## src/rtl/ro_scan_ctrl_if.sv

```systemverilog
// Command and result channel of the ring-oscillator scan controller.
// The host side uses the master modport, the controller the slave modport.
interface ro_scan_ctrl_if #(
    parameter int IDX_W  = 7,
    parameter int GATE_W = 16,
    parameter int CNT_W  = 24
);
    logic              start;
    logic              abort;
    logic [IDX_W-1:0]  first_idx;
    logic [IDX_W-1:0]  last_idx;
    logic [GATE_W-1:0] gate_cycles;
    logic              busy;
    logic              done;
    logic              err;
    logic              res_valid;
    logic              res_ready;
    logic [IDX_W-1:0]  res_idx;
    logic [CNT_W-1:0]  res_count;
    logic              res_sat;

    modport master (
        output start, abort, first_idx, last_idx, gate_cycles, res_ready,
        input  busy, done, err, res_valid, res_idx, res_count, res_sat
    );

    modport slave (
        input  start, abort, first_idx, last_idx, gate_cycles, res_ready,
        output busy, done, err, res_valid, res_idx, res_count, res_sat
    );
endinterface

```

## src/rtl/ro_scan_ctrl.sv

```systemverilog
// Ring-oscillator scan controller: enables one oscillator at a time, lets it settle,
// counts its synchronized rising edges over a gate window and hands the count out.
module ro_scan_ctrl #(
    parameter int NUM_RO     = 100,
    parameter int IDX_W      = 7,
    parameter int GATE_W     = 16,
    parameter int CNT_W      = 24,
    parameter int SETTLE_CYC = 4
) (
    input  logic              clk,
    input  logic              rst_n,
    input  logic [NUM_RO-1:0] ro_in,
    output logic [NUM_RO-1:0] ro_en,
    ro_scan_ctrl_if.slave     bus
);

    typedef enum logic [1:0] {
        IDLE   = 2'd0,
        SETTLE = 2'd1,
        COUNT  = 2'd2,
        REPORT = 2'd3
    } state_t;

    localparam int               SET_W       = (SETTLE_CYC > 1) ? $clog2(SETTLE_CYC) : 1;
    localparam logic [SET_W-1:0] SETTLE_LAST = SET_W'(SETTLE_CYC - 1);
    localparam logic [IDX_W:0]   NUM_RO_W    = (IDX_W + 1)'(NUM_RO);
    localparam logic [CNT_W-1:0] CNT_MAX     = '1;

    state_t            state;
    state_t            state_next;

    logic [IDX_W-1:0]  cur_idx;
    logic [IDX_W-1:0]  last_q;
    logic [GATE_W-1:0] gate_q;
    logic [SET_W-1:0]  settle_cnt;
    logic [GATE_W-1:0] gate_cnt;
    logic [1:0]        sync_q;
    logic              edge_hist;
    logic [CNT_W-1:0]  count;
    logic              sat;

    logic [IDX_W-1:0]  res_idx_q;
    logic [CNT_W-1:0]  res_count_q;
    logic              res_sat_q;
    logic              done_q;
    logic              err_q;

    logic              cfg_ok;
    logic              accept;
    logic              enter_settle;
    logic              enter_count;
    logic              leave_count;
    logic              advance;
    logic              finish;
    logic              reject;
    logic              ro_sel;
    logic              rise;
    logic [CNT_W-1:0]  cnt_next;
    logic              sat_next;
    logic [GATE_W-1:0] gate_load;

    assign cfg_ok    = (bus.first_idx <= bus.last_idx) && ({1'b0, bus.last_idx} < NUM_RO_W);
    assign ro_sel    = ro_in[cur_idx];
    assign rise      = sync_q[1] & ~edge_hist;
    // A zero gate length still opens a one-cycle window.
    assign gate_load = (gate_q == '0) ? '0 : gate_q - GATE_W'(1);

    always_comb begin
        cnt_next = count;
        sat_next = sat;
        if (rise) begin
            if (count == CNT_MAX) begin
                sat_next = 1'b1;
            end else begin
                cnt_next = count + CNT_W'(1);
            end
        end
    end

    always_ff @(posedge clk) begin
        if (!rst_n) begin
            state <= IDLE;
        end else begin
            state <= state_next;
        end
    end

    // Abort overrides every other request, so all strobes stay low in that cycle.
    always_comb begin
        state_next   = state;
        accept       = 1'b0;
        enter_settle = 1'b0;
        enter_count  = 1'b0;
        leave_count  = 1'b0;
        advance      = 1'b0;
        finish       = 1'b0;
        reject       = 1'b0;
        if (bus.abort) begin
            state_next = IDLE;
        end else begin
            case (state)
                IDLE: begin
                    if (bus.start) begin
                        if (cfg_ok) begin
                            state_next   = SETTLE;
                            accept       = 1'b1;
                            enter_settle = 1'b1;
                        end else begin
                            reject = 1'b1;
                        end
                    end
                end
                SETTLE: begin
                    if (settle_cnt == '0) begin
                        state_next  = COUNT;
                        enter_count = 1'b1;
                    end
                end
                COUNT: begin
                    if (gate_cnt == '0) begin
                        state_next  = REPORT;
                        leave_count = 1'b1;
                    end
                end
                REPORT: begin
                    if (bus.res_ready) begin
                        if (cur_idx == last_q) begin
                            state_next = IDLE;
                            finish     = 1'b1;
                        end else begin
                            state_next   = SETTLE;
                            advance      = 1'b1;
                            enter_settle = 1'b1;
                        end
                    end
                end
                default: state_next = IDLE;
            endcase
        end
    end

    always_ff @(posedge clk) begin
        if (!rst_n) begin
            cur_idx     <= '0;
            last_q      <= '0;
            gate_q      <= '0;
            settle_cnt  <= '0;
            gate_cnt    <= '0;
            sync_q      <= '0;
            edge_hist   <= 1'b0;
            count       <= '0;
            sat         <= 1'b0;
            res_idx_q   <= '0;
            res_count_q <= '0;
            res_sat_q   <= 1'b0;
            done_q      <= 1'b0;
            err_q       <= 1'b0;
        end else begin
            done_q <= finish;
            err_q  <= reject;

            if (accept) begin
                cur_idx <= bus.first_idx;
                last_q  <= bus.last_idx;
                gate_q  <= bus.gate_cycles;
            end else if (advance) begin
                cur_idx <= cur_idx + IDX_W'(1);
            end

            // Fresh oscillator: forget whatever the previous one left in the synchronizer.
            if (enter_settle) begin
                sync_q     <= '0;
                edge_hist  <= 1'b0;
                settle_cnt <= SETTLE_LAST;
            end else if (state == SETTLE || state == COUNT) begin
                sync_q    <= {sync_q[0], ro_sel};
                edge_hist <= sync_q[1];
                if (state == SETTLE && settle_cnt != '0) begin
                    settle_cnt <= settle_cnt - SET_W'(1);
                end
            end

            if (enter_count) begin
                count    <= '0;
                sat      <= 1'b0;
                gate_cnt <= gate_load;
            end else if (state == COUNT) begin
                count <= cnt_next;
                sat   <= sat_next;
                if (gate_cnt != '0) begin
                    gate_cnt <= gate_cnt - GATE_W'(1);
                end
            end

            if (leave_count) begin
                res_idx_q   <= cur_idx;
                res_count_q <= cnt_next;
                res_sat_q   <= sat_next;
            end
        end
    end

    always_comb begin
        ro_en = '0;
        if (state == SETTLE || state == COUNT) begin
            ro_en = NUM_RO'(1) << cur_idx;
        end
    end

    assign bus.busy      = (state != IDLE);
    assign bus.res_valid = (state == REPORT);
    assign bus.res_idx   = res_idx_q;
    assign bus.res_count = res_count_q;
    assign bus.res_sat   = res_sat_q;
    assign bus.done      = done_q;
    assign bus.err       = err_q;

endmodule

```

## src/flat_wrapper.sv

```systemverilog
// flat-port wrapper written by rule: the top's interface ports become plain ports
module ro_scan_ctrl_flat 
#(
    parameter int NUM_RO     = 100,
    parameter int IDX_W      = 7,
    parameter int GATE_W     = 16,
    parameter int CNT_W      = 24,
    parameter int SETTLE_CYC = 4
)
  (clk, rst_n, ro_in, ro_en, bus_start, bus_abort, bus_first_idx, bus_last_idx, bus_gate_cycles, bus_res_ready, bus_busy, bus_done, bus_err, bus_res_valid, bus_res_idx, bus_res_count, bus_res_sat);
  ro_scan_ctrl_if #(.IDX_W(IDX_W), .GATE_W(GATE_W), .CNT_W(CNT_W)) bus_i ();
  input  logic clk;
  input  logic rst_n;
  input  logic [NUM_RO-1:0] ro_in;
  output logic [NUM_RO-1:0] ro_en;
  input wire logic [$bits(bus_i.start)-1:0] bus_start;
  input wire logic [$bits(bus_i.abort)-1:0] bus_abort;
  input wire logic [$bits(bus_i.first_idx)-1:0] bus_first_idx;
  input wire logic [$bits(bus_i.last_idx)-1:0] bus_last_idx;
  input wire logic [$bits(bus_i.gate_cycles)-1:0] bus_gate_cycles;
  input wire logic [$bits(bus_i.res_ready)-1:0] bus_res_ready;
  output wire logic [$bits(bus_i.busy)-1:0] bus_busy;
  output wire logic [$bits(bus_i.done)-1:0] bus_done;
  output wire logic [$bits(bus_i.err)-1:0] bus_err;
  output wire logic [$bits(bus_i.res_valid)-1:0] bus_res_valid;
  output wire logic [$bits(bus_i.res_idx)-1:0] bus_res_idx;
  output wire logic [$bits(bus_i.res_count)-1:0] bus_res_count;
  output wire logic [$bits(bus_i.res_sat)-1:0] bus_res_sat;
  assign bus_i.start = bus_start;
  assign bus_i.abort = bus_abort;
  assign bus_i.first_idx = bus_first_idx;
  assign bus_i.last_idx = bus_last_idx;
  assign bus_i.gate_cycles = bus_gate_cycles;
  assign bus_i.res_ready = bus_res_ready;
  assign bus_busy = bus_i.busy;
  assign bus_done = bus_i.done;
  assign bus_err = bus_i.err;
  assign bus_res_valid = bus_i.res_valid;
  assign bus_res_idx = bus_i.res_idx;
  assign bus_res_count = bus_i.res_count;
  assign bus_res_sat = bus_i.res_sat;
  ro_scan_ctrl #(.NUM_RO(NUM_RO), .IDX_W(IDX_W), .GATE_W(GATE_W), .CNT_W(CNT_W), .SETTLE_CYC(SETTLE_CYC)) u_core (.clk(clk), .rst_n(rst_n), .ro_in(ro_in), .ro_en(ro_en), .bus(bus_i));
endmodule
```

## config.mk

```make
export PLATFORM = ihp-sg13g2
export DESIGN_NAME = ro_scan_ctrl_flat
export DESIGN_NICKNAME = d
export VERILOG_FILES = /design/src/rtl/ro_scan_ctrl_if.sv /design/src/rtl/ro_scan_ctrl.sv /design/src/flat_wrapper.sv
export SDC_FILE = /design/constraint.sdc
export NUM_CORES = 1
export LEC_CHECK = 0
export ABC_AREA = 1
export BUFFER_PORTS_ARGS = -buffer_cell sg13g2_buf_4
export CORE_MARGIN = 25
export CORE_UTILIZATION = 49
export DETAILED_ROUTE_END_ITERATION = 10
export PLACE_DENSITY = 0.83
export SYNTH_ARGS = -nofsm -noshare
export SYNTH_HDL_FRONTEND = slang
export SYNTH_SLANG_ARGS = --single-unit
```

## constraint.sdc

```tcl
create_clock -name clk -period 2.1 [get_ports clk]
set_input_delay 0.21 -clock clk [delete_from_list [all_inputs] [get_ports clk]]
set_output_delay 0.21 -clock clk [all_outputs]
set_load 0.02 [all_outputs]
```

# Word-level counts from Yosys, hierarchy flattened
# Index checks and enable logic that the tools add are counted.
# classes
add_sub_neg	5
multipliers	0
n_div	0
n_lt_le_gt_ge	3
n_eq_ne	10
shifts	1
n_mux	41
bitwise_logic	7
reduce_logical	23
# ops
op	n
$mux 100	1
$shl 1x7->100 const A	1
$mux 16	4
$mux 24	2
$logic_not 16->1	2
$sub 16x1->16 const B	2
$add 24x1->24 const B	1
$eq 24x24->1 const B	1
$mux 1	21
$mux 2	8
$reduce_bool 16->1	1
$mux 7	2
$reduce_bool 2->1	7
$lt 7x8->1 const B	1
$pmux 2 s4	1
$reduce_or 4->1	2
$add 7x1->7 const B	1
$bmux 1 s7	1
$eq 7x7->1	1
$le 7x7->1	1
$lt 7x7->1 const B	1
$ne 2x1->1 const B	3
$not 1->1	6
$reduce_or 2->1	3
11 further kinds	16
# word_totals
register_bits	112
latch_bits	0
ramBits	0
rom_bits	0
inputBits	135
mem_count	0

# Longest topological paths before layout
# Gate-level depths: netlist (run 1).
# logic_depth
word_depth	8
ltp_mapped	14

# Worst setup path after synthesis (run 1)
# Ideal clock, no wire load.
# synth_timing
path_kind	reg-to-reg
start	register u_core.gate_cnt[0]
end	register u_core.res_idx_q[2], in the netlist u_core.bus.res_idx[2]
t_arrival_ps	1576
required_time_ps	1975
path_slack_ps	399
path_stages_with_launch	13
n_path_buf	2
cell_sequence	dfrbpq_1 > nor2_2 > nand4_1 > nor3_2 > nand4_1 > nor3_2 > nand4_1 > nor2b_2 > buf_8 > inv_4 > buf_4 > nor2_1 > nor3_1
# synth_via
elab_chain_len	4
# synth_lines
item	line_no	rtl
from (decl)	ro_scan_ctrl.sv:36	logic [GATE_W-1:0] gate_cnt;
from (signal assigned)	ro_scan_ctrl.sv:186	gate_cnt <= gate_load;
from (signal assigned)	ro_scan_ctrl.sv:191	gate_cnt <= gate_cnt - GATE_W'(1);
$logic_not 16->1	ro_scan_ctrl.sv:120	if (gate_cnt == '0) begin
$mux 1	ro_scan_ctrl.sv:120	
$mux 1	ro_scan_ctrl.sv:101	case (state)
$mux 1	ro_scan_ctrl.sv:98	if (bus.abort) begin
to (signal assigned)	ro_scan_ctrl.sv:196	res_idx_q <= cur_idx;
to (decl)	ro_scan_ctrl.sv:42	logic [IDX_W-1:0] res_idx_q;
# No other way between the ends.
# A chain may end at the register's enable or synchronous reset.

# Worst setup path in the final report (run 1)
# layout_timing
start	register u_core.gate_cnt[0]
end	register u_core.gate_cnt[3]
# layout_via
elab_chain_len	4
word_cells_on_any_way	7
classes_between	add/sub (1); mux (3); reduce/logical (3)
# layout_lines
item	line_no	rtl
$sub 16x1->16	ro_scan_ctrl.sv:191	
$mux 16	ro_scan_ctrl.sv:190	if (gate_cnt != '0) begin
$mux 16	ro_scan_ctrl.sv:187	end else if (state == COUNT) begin
$mux 16	ro_scan_ctrl.sv:183	if (enter_count) begin
# Parallel ways exist; a longest one is shown, timed or not. The select of a mux whose other input is x is not followed.

==> results of run 1 <==
[power by group]
group          total (mW)  internal, mW  switching (mW)
clock network        1.72          1.14           0.583
logic                1.02         0.441           0.582
registers            3.12          3.06          0.0609
total                5.87          4.64            1.23
[layout make-up]
cell class	instances	area (um2)
clock buffers	17	749
flip-flops and latches	112	5490
tie cells	112	813
multi-input cells	804	7000
inverters	132	724
repair buffers	361	4640
fillers	1352	7730
[cells by family after synthesis]
family                    share of synthesized area
AOI/OAI and AO/OA                             0.174
xor gates and xnor gates                     0.0211
DFF                                           0.398
other                                      0.000527
and+or+nand+nor                               0.312
buffers and inverters                        0.0948
[synth_stat cells (all sizes together) (6+ instances only)]
master  number
nand4        7
nor2b       23
xnor2       15
buf         63
nor2       251
nor3        62
a21o         6
nand2b      14
inv        132
a22oi       61
nand2      138
dfrbpq     112
nand3       31
a21oi       89
o21ai       87
[flip-flops by register name (all words and copies together), names as in the netlist, 7 cells and up]
name,count
u_core.gate_cnt,16
u_core.bus.res_count,24
u_core.count,24
u_core.bus.res_idx,7
u_core.gate_q,16
u_core.last_q,7
u_core.cur_idx,7
[worst max-delay path: cells and delay by family, from the launching register on]
| kind | cells | cell delay (ns) |
|---|---|---|
| DFF | 1 | 0.19 |
| buffers and inverters | 2 | 0.31 |
| and+or+nand+nor | 10 | 1.32 |
[per-stage QoR]
stage / cells / setup slack, ns
after floorplan: 1223 / 0.399
after global placement: 1520 / 0.236
after detailed placement: 1520 / 0.114
after CTS: 1537 / 0.0511
after global routing: 1538 / 0.0157
final: 1538 / 0.161
[metal layers]
metal   up-vias  global-route usage
Metal5        -                   0
Metal4        2             0.00616
Metal3      267               0.185
Metal2     4032               0.283
Metal1     4452                   -
[repair_timing]
item	in CTS	in global routing
hold buffers	0	0
gates cloned	0	0
gates resized for setup	1	4
setup endpoints to repair	10	90
pin swaps	0	0
setup buffers	0	1
[final timing paths]
kind	to	slack (ns)	cells past startpoint
min	u_core.gate_q[10]$_SDFFE_PN0P_	0.08	3
min reg2reg	u_core.sync_q[1]$_SDFFE_PP0P_	0.30	2
max reg2reg	u_core.gate_cnt[3]$_SDFFE_PN0P_	0.16	12
max	u_core.gate_cnt[3]$_SDFFE_PN0P_	0.16	12
==> results summary, run 1 <==
The remaining antenna violation count after routing came out at 0. For this design, the slowest cell found on the critical path is sg13g2_nand4_1. The tool flagged a number of max-cap violations equal to 0. The worst setup skew after layout came out at roughly 0.0098 ns.

The first-pass GRT wire length is 62400 um. The fraction of the yosys area taken by sequential cells is 0.398. Summed over all layers, the routed wires come to 42100 um.

The initial antenna violation count came out at 0. The most numerous cell type found on the critical path is sg13g2_nand4_1. The effective utilization at floorplan came out at 0.508.

STA classifies the critical path startpoint as a flop. The number of inserted diodes is 0. The Metal2 wire length is 21200 um. The number of unique standard cell types used by synthesis came out at 33.

Across the VDD grid, the largest voltage drop is a little under 6 mV. The worst hold slack after final layout came out at 0.0761 ns. Setup violations remaining at the end of the flow were counted as 0. The critical path's largest stage delay is ~0.22 ns. The chip height is 218 um. The capturing element type of the critical path is a flop. The final routed DRC violation total came out at 0. In the final layout, the share of cells above drive strength 1 is 0.211. The placed wire-length estimate after detailed placement came out at ~36000 um. The commonest non-fill, non-tap cell in the layout is sg13g2_buf_4. The clock transition time at the flip-flop clock pins of the worst setup and hold paths came out at 0.03 ns.

In this run, CTS created clock tree buffers numbering 17. The number of max-fanout violations in the final report came to 1. The relative slew slack came out at 0.858. The flow ran to the end, but the final reports show violations.

The placed cell area came out at 18600 um2. Signal routing reaches up to Metal5. After detailed routing, the number of vias per cell comes to 5.69. The number of detailed-route iterations in the first pass came out at 5. During I/O placement, the number of pins put on the boundary was 271. The sum of Metal4 wire segment lengths after detailed routing came out at 2210 um.

The site row count came out at 43. The longest clock path from root to sink contains 2 buffers. In the global route stage, overall resource usage came out at 0.116. Tap insertion was completed with 0 tapcells.

In this run the mean area of a mapped cell was 12.4 um2. The area growth from synthesis to final layout came out at 40.8%. The critical path is of the flop to flop type. The path class of the tightest hold or removal check is primary input to flop. The data arrival time of the critical path came out at 2.12 ns. For this run, the number of Yosys warnings is 1. Walking the worst path, the cells encountered are nor2_2, nand4_1, nor3_2, nand4_1, nor3_2, nand4_1, buf_1, nand2_2, buf_1, nand3_1, nand2_1, nor2_1.

TritonCTS built the clock tree. The static leakage came out at 619 nW. After routing the design area is 19400 um2. Synthesis produced a netlist whose cell count is about 1100. The largest total area in the synthesized netlist belongs to sg13g2_dfrbpq_1.

For this run the aggregate overflow at the end of global routing stands at 0. The floorplan die area is 47400 um2. The post-synth design cell area came out at approximately 14000 um2. For this block, the via count after detailed routing is 8753. The largest net degree at the start of global routing is 17. Sorting the synthesized cells by area gives the leading types as sg13g2_dfrbpq_1 (40%), sg13g2_nor2_1 (13%), sg13g2_nand2_1 (7.2%), sg13g2_o21ai_1 (5.7%), sg13g2_a21oi_1 (5.7%). The library cells used most frequently in the layout, excluding fill and tap cells, are sg13g2_buf_4 (270), sg13g2_nor2_1 (236), sg13g2_nand2_1 (135). The final routed wire length divided by cell count came out at 27.4 um. The width of the die came out at 218 um. The checks that failed: fanout limit.

The utilization of the core after routing came out at 0.715. The overall power after layout is 5.87 mW. The count of pins over their slew limit is 0.

The summed negative setup slack over all endpoints is 0 ns. The first routing iteration left 621 violations. In this run, synthesis produced a sequential element count of 112. The final-stage net count is 1675.

The hold violation count in the final report came to 0. The area share of the leading cell type in the synthesized netlist came out at 0.398. The cell at the root of the clock tree is sg13g2_buf_8. Of all nets on the critical path, the largest fanout is 8. Clock tree synthesis found a total of about 110 sinks. The clock latency of the later-clocked register in the worst-skew pair is 0.30 ns.

The worst hold path begins at bus_gate_cycles[10]. The post-route clock period utilization is 0.923. Setup repair after global routing left no endpoint under its margin.

The via count of the first global-routing pass came out at 8751. The upper clock frequency limit came out at 516 MHz. The deepest level of the CTS H-tree is 4. In this run the tool buffered the top-level ports with 270 buffer cells.

The required time reported for the critical path endpoint came out at around 2.3 ns. At the pin with the least slew margin, the transition time is 0.356 ns. In this run the critical register-to-register path is launched from u_core.gate_cnt[0]$_SDFFE_PN0P_. The Metal3 wirelength from detailed routing is 18700 um. The power density of the placed cells is 302 nW/um2. In the synthesized netlist the dominant register cell turns out to be sg13g2_dfrbpq_1.

The congestion estimate from routability-driven global placement came to 0.706. Tracing the worst setup path back leads to its startpoint at u_core.gate_cnt[0]$_SDFFE_PN0P_. The area of the core came out at 27200 um2.

The shortest period the worst path allows came out at ~1.9 ns.
Power figures use the tool's default switching activity.
==> run 2, diff against run 1 <==
--- a/config.mk
+++ b/config.mk
@@ -8,9 +8,9 @@
 export ABC_AREA = 1
 export BUFFER_PORTS_ARGS = -buffer_cell sg13g2_buf_4
 export CORE_MARGIN = 25
-export CORE_UTILIZATION = 49
+export CORE_UTILIZATION = 41
 export DETAILED_ROUTE_END_ITERATION = 10
-export PLACE_DENSITY = 0.83
+export PLACE_DENSITY = 0.72
 export SYNTH_ARGS = -nofsm -noshare
 export SYNTH_HDL_FRONTEND = slang
 export SYNTH_SLANG_ARGS = --single-unit
==> results summary, run 2 (synthesis gave the netlist of run 1 again) <==
The flow ran to the end, but the final reports show violations. The final reports fail on fanout limit. After floorplanning, the core was divided into between 40 and 50 placement rows. For this design, the slowest cell found on the critical path is sg13g2_nand3_1.

The flip-flop and latch area came out at roughly 5500 um2. Compared with the post-synthesis result, the final layout area differs by 40.7%. The clock network power share came out at 0.295. The class of the worst hold path is primary input to flop. At the pin with the least slew margin, the transition time is 0.376 ns.

The width of the die is between 200 and 250 um. The routability-driven placement congestion ratio came out at 0.689. The library cells used most frequently in the layout, excluding fill and tap cells, are sg13g2_buf_4 (271), sg13g2_nor2_1 (238), sg13g2_nand2_1 (133). The cell count of the worst hold path came out at 3. Of the cells placed in the final design, the portion with a size suffix greater than 1 is 0.209.

The post-detailed-route via-to-cell ratio is 5.57. The total internal power is 4.65 mW. The number of buffer and inverter stages on the critical path is 1. Of the total power, the share spent switching nets is 0.210. The portion of total power attributed to combinational logic came out at 0.175. The slack of the critical path is slightly below 0.2 ns.

TritonCTS built the clock tree. The static leakage came out at 989 nW. The critical path in this run is classified as flop to flop. The clock period could shrink to 1.91 ns. For hold timing, the worst endpoint is u_core.gate_q[5]$_SDFFE_PN0P_. The DRC violation total after the first TritonRoute iteration is 461. Setup violations remaining at the end of the flow were counted as 0. Counting cells, the worst reg-to-reg path comes to 13. The number of detailed-route iterations in the first pass came out at 4. After detailed routing, the Metal4 layer carries 1880 um of wire. Between clock sinks in the finished design, the worst skew comes to 0.0101 ns.

The total track usage is 0.102. The maximum fanout count along the critical path is 8. The via total after detailed routing came out at between 8000 and 9000.

The number of well taps is 0. The H-tree was split into 4 levels. The worst register-to-register path ends at u_core.gate_cnt[5]$_SDFFE_PN0P_. Summed over all nets, the half-perimeter wirelength after detailed placement is 36400 um. The required time reported for the critical path endpoint is roughly 2.3 ns. The hold violation count in the final report is 0.

The final-stage net count is 1674. The effective utilization at floorplan came out at 0.415. The largest net degree at the start of global routing came out at 17. Data arrives at the worst endpoint at 2.09 ns. The number of I/O pins came out at about 270. The startpoint identified for the worst register-to-register timing path is u_core.gate_q[0]$_SDFFE_PN0P_.

The fraction of power consumed by sequential logic came out at 0.530. After clock tree synthesis, the clock-pin slew on the worst setup and hold paths is 0.03 ns. The startpoint of the worst hold path is bus_gate_cycles[5]. The net switching power of the design came out at about 1.2 mW. The number of inserted diodes is 0. The quantity of I/O buffers inserted on ports is 270.

The total number of cells along the worst setup path came out at 13. The area of the core came out at 33200 um2. The initial antenna violation count is 0. The number of max-fanout violations in the final report came out at 1. The floorplan step set the die height to 233 um. The count of pins over their slew limit came out at 0. The Metal3 wirelength from detailed routing is 19900 um.

In this run the tightest slew margin relative to its limit is 0.850. The cell repeated most along the worst path is sg13g2_nand2_1. The maximum number of buffers from clock root to sink came out at 2.

The clock reaches the later pin of the worst-skew pair after 0.30 ns. Walking the worst path, the cells encountered are nor3_2, nand3_1, nor3_2, nand4_1, nor3_2, nand2_1, nand2_1, nand2_2, buf_1, nand2_1, nand2_1, nor2_1, nor2_2. The first-pass GRT wire length is 62300 um. The power density of the placed cells is slightly above 300 nW/um2. The worst setup path is launched from a flop.

The max-capacitance violation count is 0. The capturing element type of the critical path is a flop. In this run the worst setup path begins at u_core.gate_q[0]$_SDFFE_PN0P_. In the routed design, unresolved DRC markers number 0. The via count of the first global-routing pass came out at 8809.

The routed wire length came out at 42300 um. The final routed wire length divided by cell count came out at 27.5 um. The critical path's top delay family is simple AND/OR/NAND/NOR gates.

The number of CTS-inserted buffers came out at 17. The remaining antenna violation count after routing is 0. The upper clock frequency limit is 525 MHz. In this design, the stage delay of the slowest critical-path cell is 0.24 ns.

The largest vdd supply drop is 3.95 mV. The cell sitting at the root of the clock tree is a sg13g2_buf_8. Counting every sink on the clock net gives 112. The area of the multi-input gates is 7000 um2. The total overflow left after global routing is 0. The Metal2 wire length is 20500 um. The floorplan die area came out at 54500 um2.

The count of filler cells inserted in the layout came out at between 1500 and 2000. The overall power after layout came out at just under 6 mW. The register-to-register setup slack came out at roughly 0.19 ns.

The worst slack after detailed placement came out at about 0.19 ns. In the finished design, the share of the clock period the worst path needs comes to 0.908. The commonest non-fill, non-tap cell in the layout is sg13g2_buf_4.
run 2: cell types whose count changed in the layout (fill, tap and decap cells not counted):
cell	previous run	this run
sg13g2_buf_2	6	4
sg13g2_buf_4	270	271
sg13g2_nor2_1	236	238
sg13g2_nand2_1	135	133
sg13g2_nor2_2	15	13
sg13g2_buf_8	4	3
sg13g2_buf_1	82	83
sg13g2_nand2_2	3	5
run 2: worst min-delay path, delay by kind of cell:
| kind | cells | cell delay [ns] |
|---|---|---|
| AOI/OAI and AO/OA | 1 | 0.04 |
| buffers and inverters | 2 | 0.09 |
run 2: cell type report:
type                    count  area share
inverters                 132      0.0373
repair buffers            360       0.238
multi-input cells         804       0.361
tie cells                 112      0.0419
flip-flops and latches    112       0.283
clock buffers              17      0.0386
run 2: per-stage QoR:
stage | hold slack [ns] | utilization | setup TNS [ns] | area, um2 | instances
after detailed placement | 0.296 | 0.561 | 0 | 18600 | 1517
after global placement | 0.292 | 0.561 | 0 | 18600 | 1517
after CTS | 0.0484 | 0.583 | 0 | 19400 | 1534
after global routing | 0.0268 | 0.585 | -0.00630 | 19400 | 1537
final | 0.0682 | 0.585 | 0 | 19400 | 1537
after floorplan | 0.277 | - | 0 | 14600 | 1223
run 2: worst max path at each step:
stage,slack [ns],to
after CTS,0.03,ro_en[38]
after global placement,0.30,u_core.gate_cnt[5]$_SDFFE_PN0P_
final,0.19,u_core.gate_cnt[5]$_SDFFE_PN0P_
after global routing,-0.006,u_core.bus.res_idx[4]$_SDFFE_PN0P_
after floorplan,0.40,u_core.bus.res_idx[2]$_SDFFE_PN0P_
after detailed placement,0.19,u_core.gate_cnt[2]$_SDFFE_PN0P_
run 2: power groups by stage:
stage	combinational (mW)	sequential (mW)	clock, mW
floorplan	0.645	3.14	0
global placement	0.982	3.15	0
detailed placement	0.998	3.15	0
CTS	1.01	3.12	1.77
global route	1.15	3.13	1.85
finish	1.03	3.12	1.74
run 2: routing by layer:
metal / vias up / share of wire / track usage
Metal2: 3872 / 0.48 / 0.236
Metal3: 229 / 0.47 / 0.173
Metal1: 4458 / - / -
Metal5: - / 0 / 0
Metal4: 0 / 0.045 / 0.00416
run 2: repair_timing:
action                                  4_1_cts  5_1_grt
setup buffers                                 0        3
endpoints found under the setup margin        0       44
hold buffers                                  0        0
gates resized for setup                       0        5
==> run 3, diff against run 2 <==
--- a/config.mk
+++ b/config.mk
@@ -7,7 +7,6 @@
 export LEC_CHECK = 0
 export ABC_AREA = 1
 export BUFFER_PORTS_ARGS = -buffer_cell sg13g2_buf_4
-export CORE_MARGIN = 25
 export CORE_UTILIZATION = 41
 export DETAILED_ROUTE_END_ITERATION = 10
 export PLACE_DENSITY = 0.72
==> constraint.sdc (replaced) <==
create_clock -name clk -period 2.3 [get_ports clk]
set_input_delay 0.23 -clock clk [delete_from_list [all_inputs] [get_ports clk]]
set_output_delay 0.23 -clock clk [all_outputs]
set_load 0.02 [all_outputs]
==> results summary, run 3 (synthesis gave the netlist of run 1 again) <==
The largest net degree at the start of global routing is 17. The first-pass GRT wire length is between 50000 and 60000 um. The number of failing setup endpoints in the final timing report came out at 0.

The worst setup path is captured at an output port. STA classifies the critical path startpoint as a flop. The power density of the placed cells is 276 nW/um2. The flow ran to the end, but the final reports show violations. The H-tree was split into 4 levels. The initial antenna violation count is 0. Buffers placed on the I/O ports in this run total between 200 and 300. The clock network power share came out at 0.297. Compared with the post-synthesis result, the final layout area differs by 40.3%. Of the total power, registers draw 0.533. The design draws 5.35 mW.

The number of inserted diodes came out at 0. The upper clock frequency limit came out at ~490 MHz. The clock transition time at the flip-flop clock pins of the worst setup and hold paths came out at approximately 0.03 ns. The area of the core came out at between 30000 and 40000 um2. The net switching power of the design came out at 1.11 mW. In this run the static leakage power is 996 nW. After the flow finishes, the layout carries non-filler instances totaling 1536. The portion of total power attributed to combinational logic is 0.170. The number of max-fanout violations in the final report came out at 1. The critical path's top delay family is simple AND/OR/NAND/NOR gates. The total track usage is 0.108.

The relative slew slack is 0.861. The via total after detailed routing came out at 8428. After detailed routing, the number of vias per cell comes to around 5.5.

The number of clock sinks is ~110. The final routed DRC violation total is 0. The site row count is 48. For this run, the detailed router's first-pass iteration total came to 4. The clock latency of the later-clocked register in the worst-skew pair came out at 0.30 ns. The library cell used most frequently in the layout, excluding fill and tap cells, is sg13g2_buf_4. The number of buffer and inverter stages on the critical path is 3. For this run, global-route usage on Metal3 was measured as 0.183. On the worst path, the slowest cell contributes a delay of around 0.30 ns. The maximum fanout count along the critical path came out at 8. The post-CTS setup buffer count is 0.

The residual overflow from global routing came out at 0. The maximum number of buffers from clock root to sink came out at 2. The required time reported for the critical path endpoint is between 2 and 2.5 ns. The checks that failed: fanout limit. The effective utilization at floorplan is 0.415. The number of instances resized during post-cts repair came out at 0. The routability-driven placement congestion ratio is 0.682. The root buffer cell chosen for the clock tree is sg13g2_buf_8. The library cells used most frequently in the layout, excluding fill and tap cells, are sg13g2_buf_4 (271), sg13g2_nor2_1 (240), sg13g2_nand2_1 (135). The number of well taps came out at 0. The DRC violation total after the first TritonRoute iteration is ~380. The signal on the critical path passes through inv_1, nor2_1, nor2_1, nor2_1, nand2_1, buf_1, nor2_1, buf_4. The floorplan die area came out at 47700 um2.

The hold violation count in the final report is 0. The width of the die is 218 um. The switching portion of total power came out at 0.208.

The class of the worst hold path is primary input to flop. After detailed routing, the average wire length per cell comes to 25.4 um. The max-capacitance violation count is 0. Setup repair after global routing left no endpoint under its margin.

The number of CTS-inserted buffers came out at 17. Dividing the final minimum period by the clock period gives 0.892. The remaining antenna violation count after routing is 0. Detailed placement ended at an HPWL of 33100 um. The fraction of final layout cells with drive strength greater than 1 is 0.206. In the global route stage, Metal4 resource usage came out at 0.00120. The cell with the largest stage delay on the worst path is sg13g2_nor2_1. For the final database, setup skew stands at approximately 0.0064 ns. For this design the top-level I/O count stands at ~270. The via count of the first global-routing pass is 8679. The global routing usage on Metal2 came out at 0.256. The chip height came out at 218 um. The shortest period the worst path allows is 2.05 ns. The count of filler cells inserted in the layout came out at 1850. For the pin with the worst max-slew slack, the measured transition is 0.349 ns. At the worst endpoint, the arrival time is 1.82 ns.

The busiest metal layer after global routing is Metal2. The routed wire length is 39100 um. For this run, the share of the core covered by cells in the final layout is 0.583.

The hold buffer count at CTS is 0. The internal power of the cells totals ~4.2 mW. The largest vdd supply drop came out at roughly 7 mV. The count of pins over their slew limit is 0. For the final routed database, the setup TNS stands at 0 ns. In the final design database the tool counted 1673 nets. TritonCTS built the clock tree. The critical path start-end classification is flop to output port. The number of cells in the design after placement is 1519. The most numerous cell type found on the critical path is sg13g2_nor2_1.
run 3: power groups by stage:
| stage | logic (mW) | clock network, mW | registers, mW |
|---|---|---|---|
| 6_report | 0.909 | 1.59 | 2.85 |
| 3_3_place_gp | 0.881 | 0 | 2.88 |
| 2_1_floorplan | 0.589 | 0 | 2.87 |
| 5_1_grt | 1.01 | 1.68 | 2.86 |
| 4_1_cts | 0.902 | 1.62 | 2.85 |
| 3_5_place_dp | 0.897 | 0 | 2.88 |
run 3: cell type report:
class	count	area (um2)	area share
multi-input cells	804	6990	0.361
repair buffers	359	4580	0.237
tie cells	112	813	0.0420
clock buffers	17	749	0.0387
inverters	132	724	0.0374
flip-flops and latches	112	5490	0.284
run 3: tightest hold or removal path: cells and delay by family:
| kind | cells | cell delay, ns |
|---|---|---|
| buffers and inverters | 2 | 0.09 |
| AOI/OAI and AO/OA | 1 | 0.04 |
run 3: metrics by stage:
step,area [um2],setup slack [ns],hold slack [ns]
after CTS,19300,0.175,0.0631
after floorplan,14600,0.599,0.277
after detailed placement,18600,0.259,0.296
after global placement,18600,0.383,0.290
after global routing,19300,0.00297,0.0613
final,19300,0.249,0.0907
run 3: final timing paths:
check,to,slack [ns],from,cells after the start
worst min-delay path,u_core.gate_q[15]$_SDFFE_PN0P_,0.09,bus_gate_cycles[15],3
worst max-delay path,ro_en[9],0.25,u_core.state[1]$_SDFFE_PP0P_,8
worst min register to register,u_core.gate_q[4]$_SDFFE_PN0P_,0.31,u_core.gate_q[4]$_SDFFE_PN0P_,2
worst max register to register,u_core.bus.res_count[9]$_SDFFE_PN0P_,0.26,u_core.gate_cnt[0]$_SDFFE_PN0P_,12
run 3: layer usage:
metal   vias to the layer above  routed length (um)
Metal5                        -                  12
Metal4                        2                1370
Metal3                      170               18500
Metal2                     3799               19200
Metal1                     4457                   -
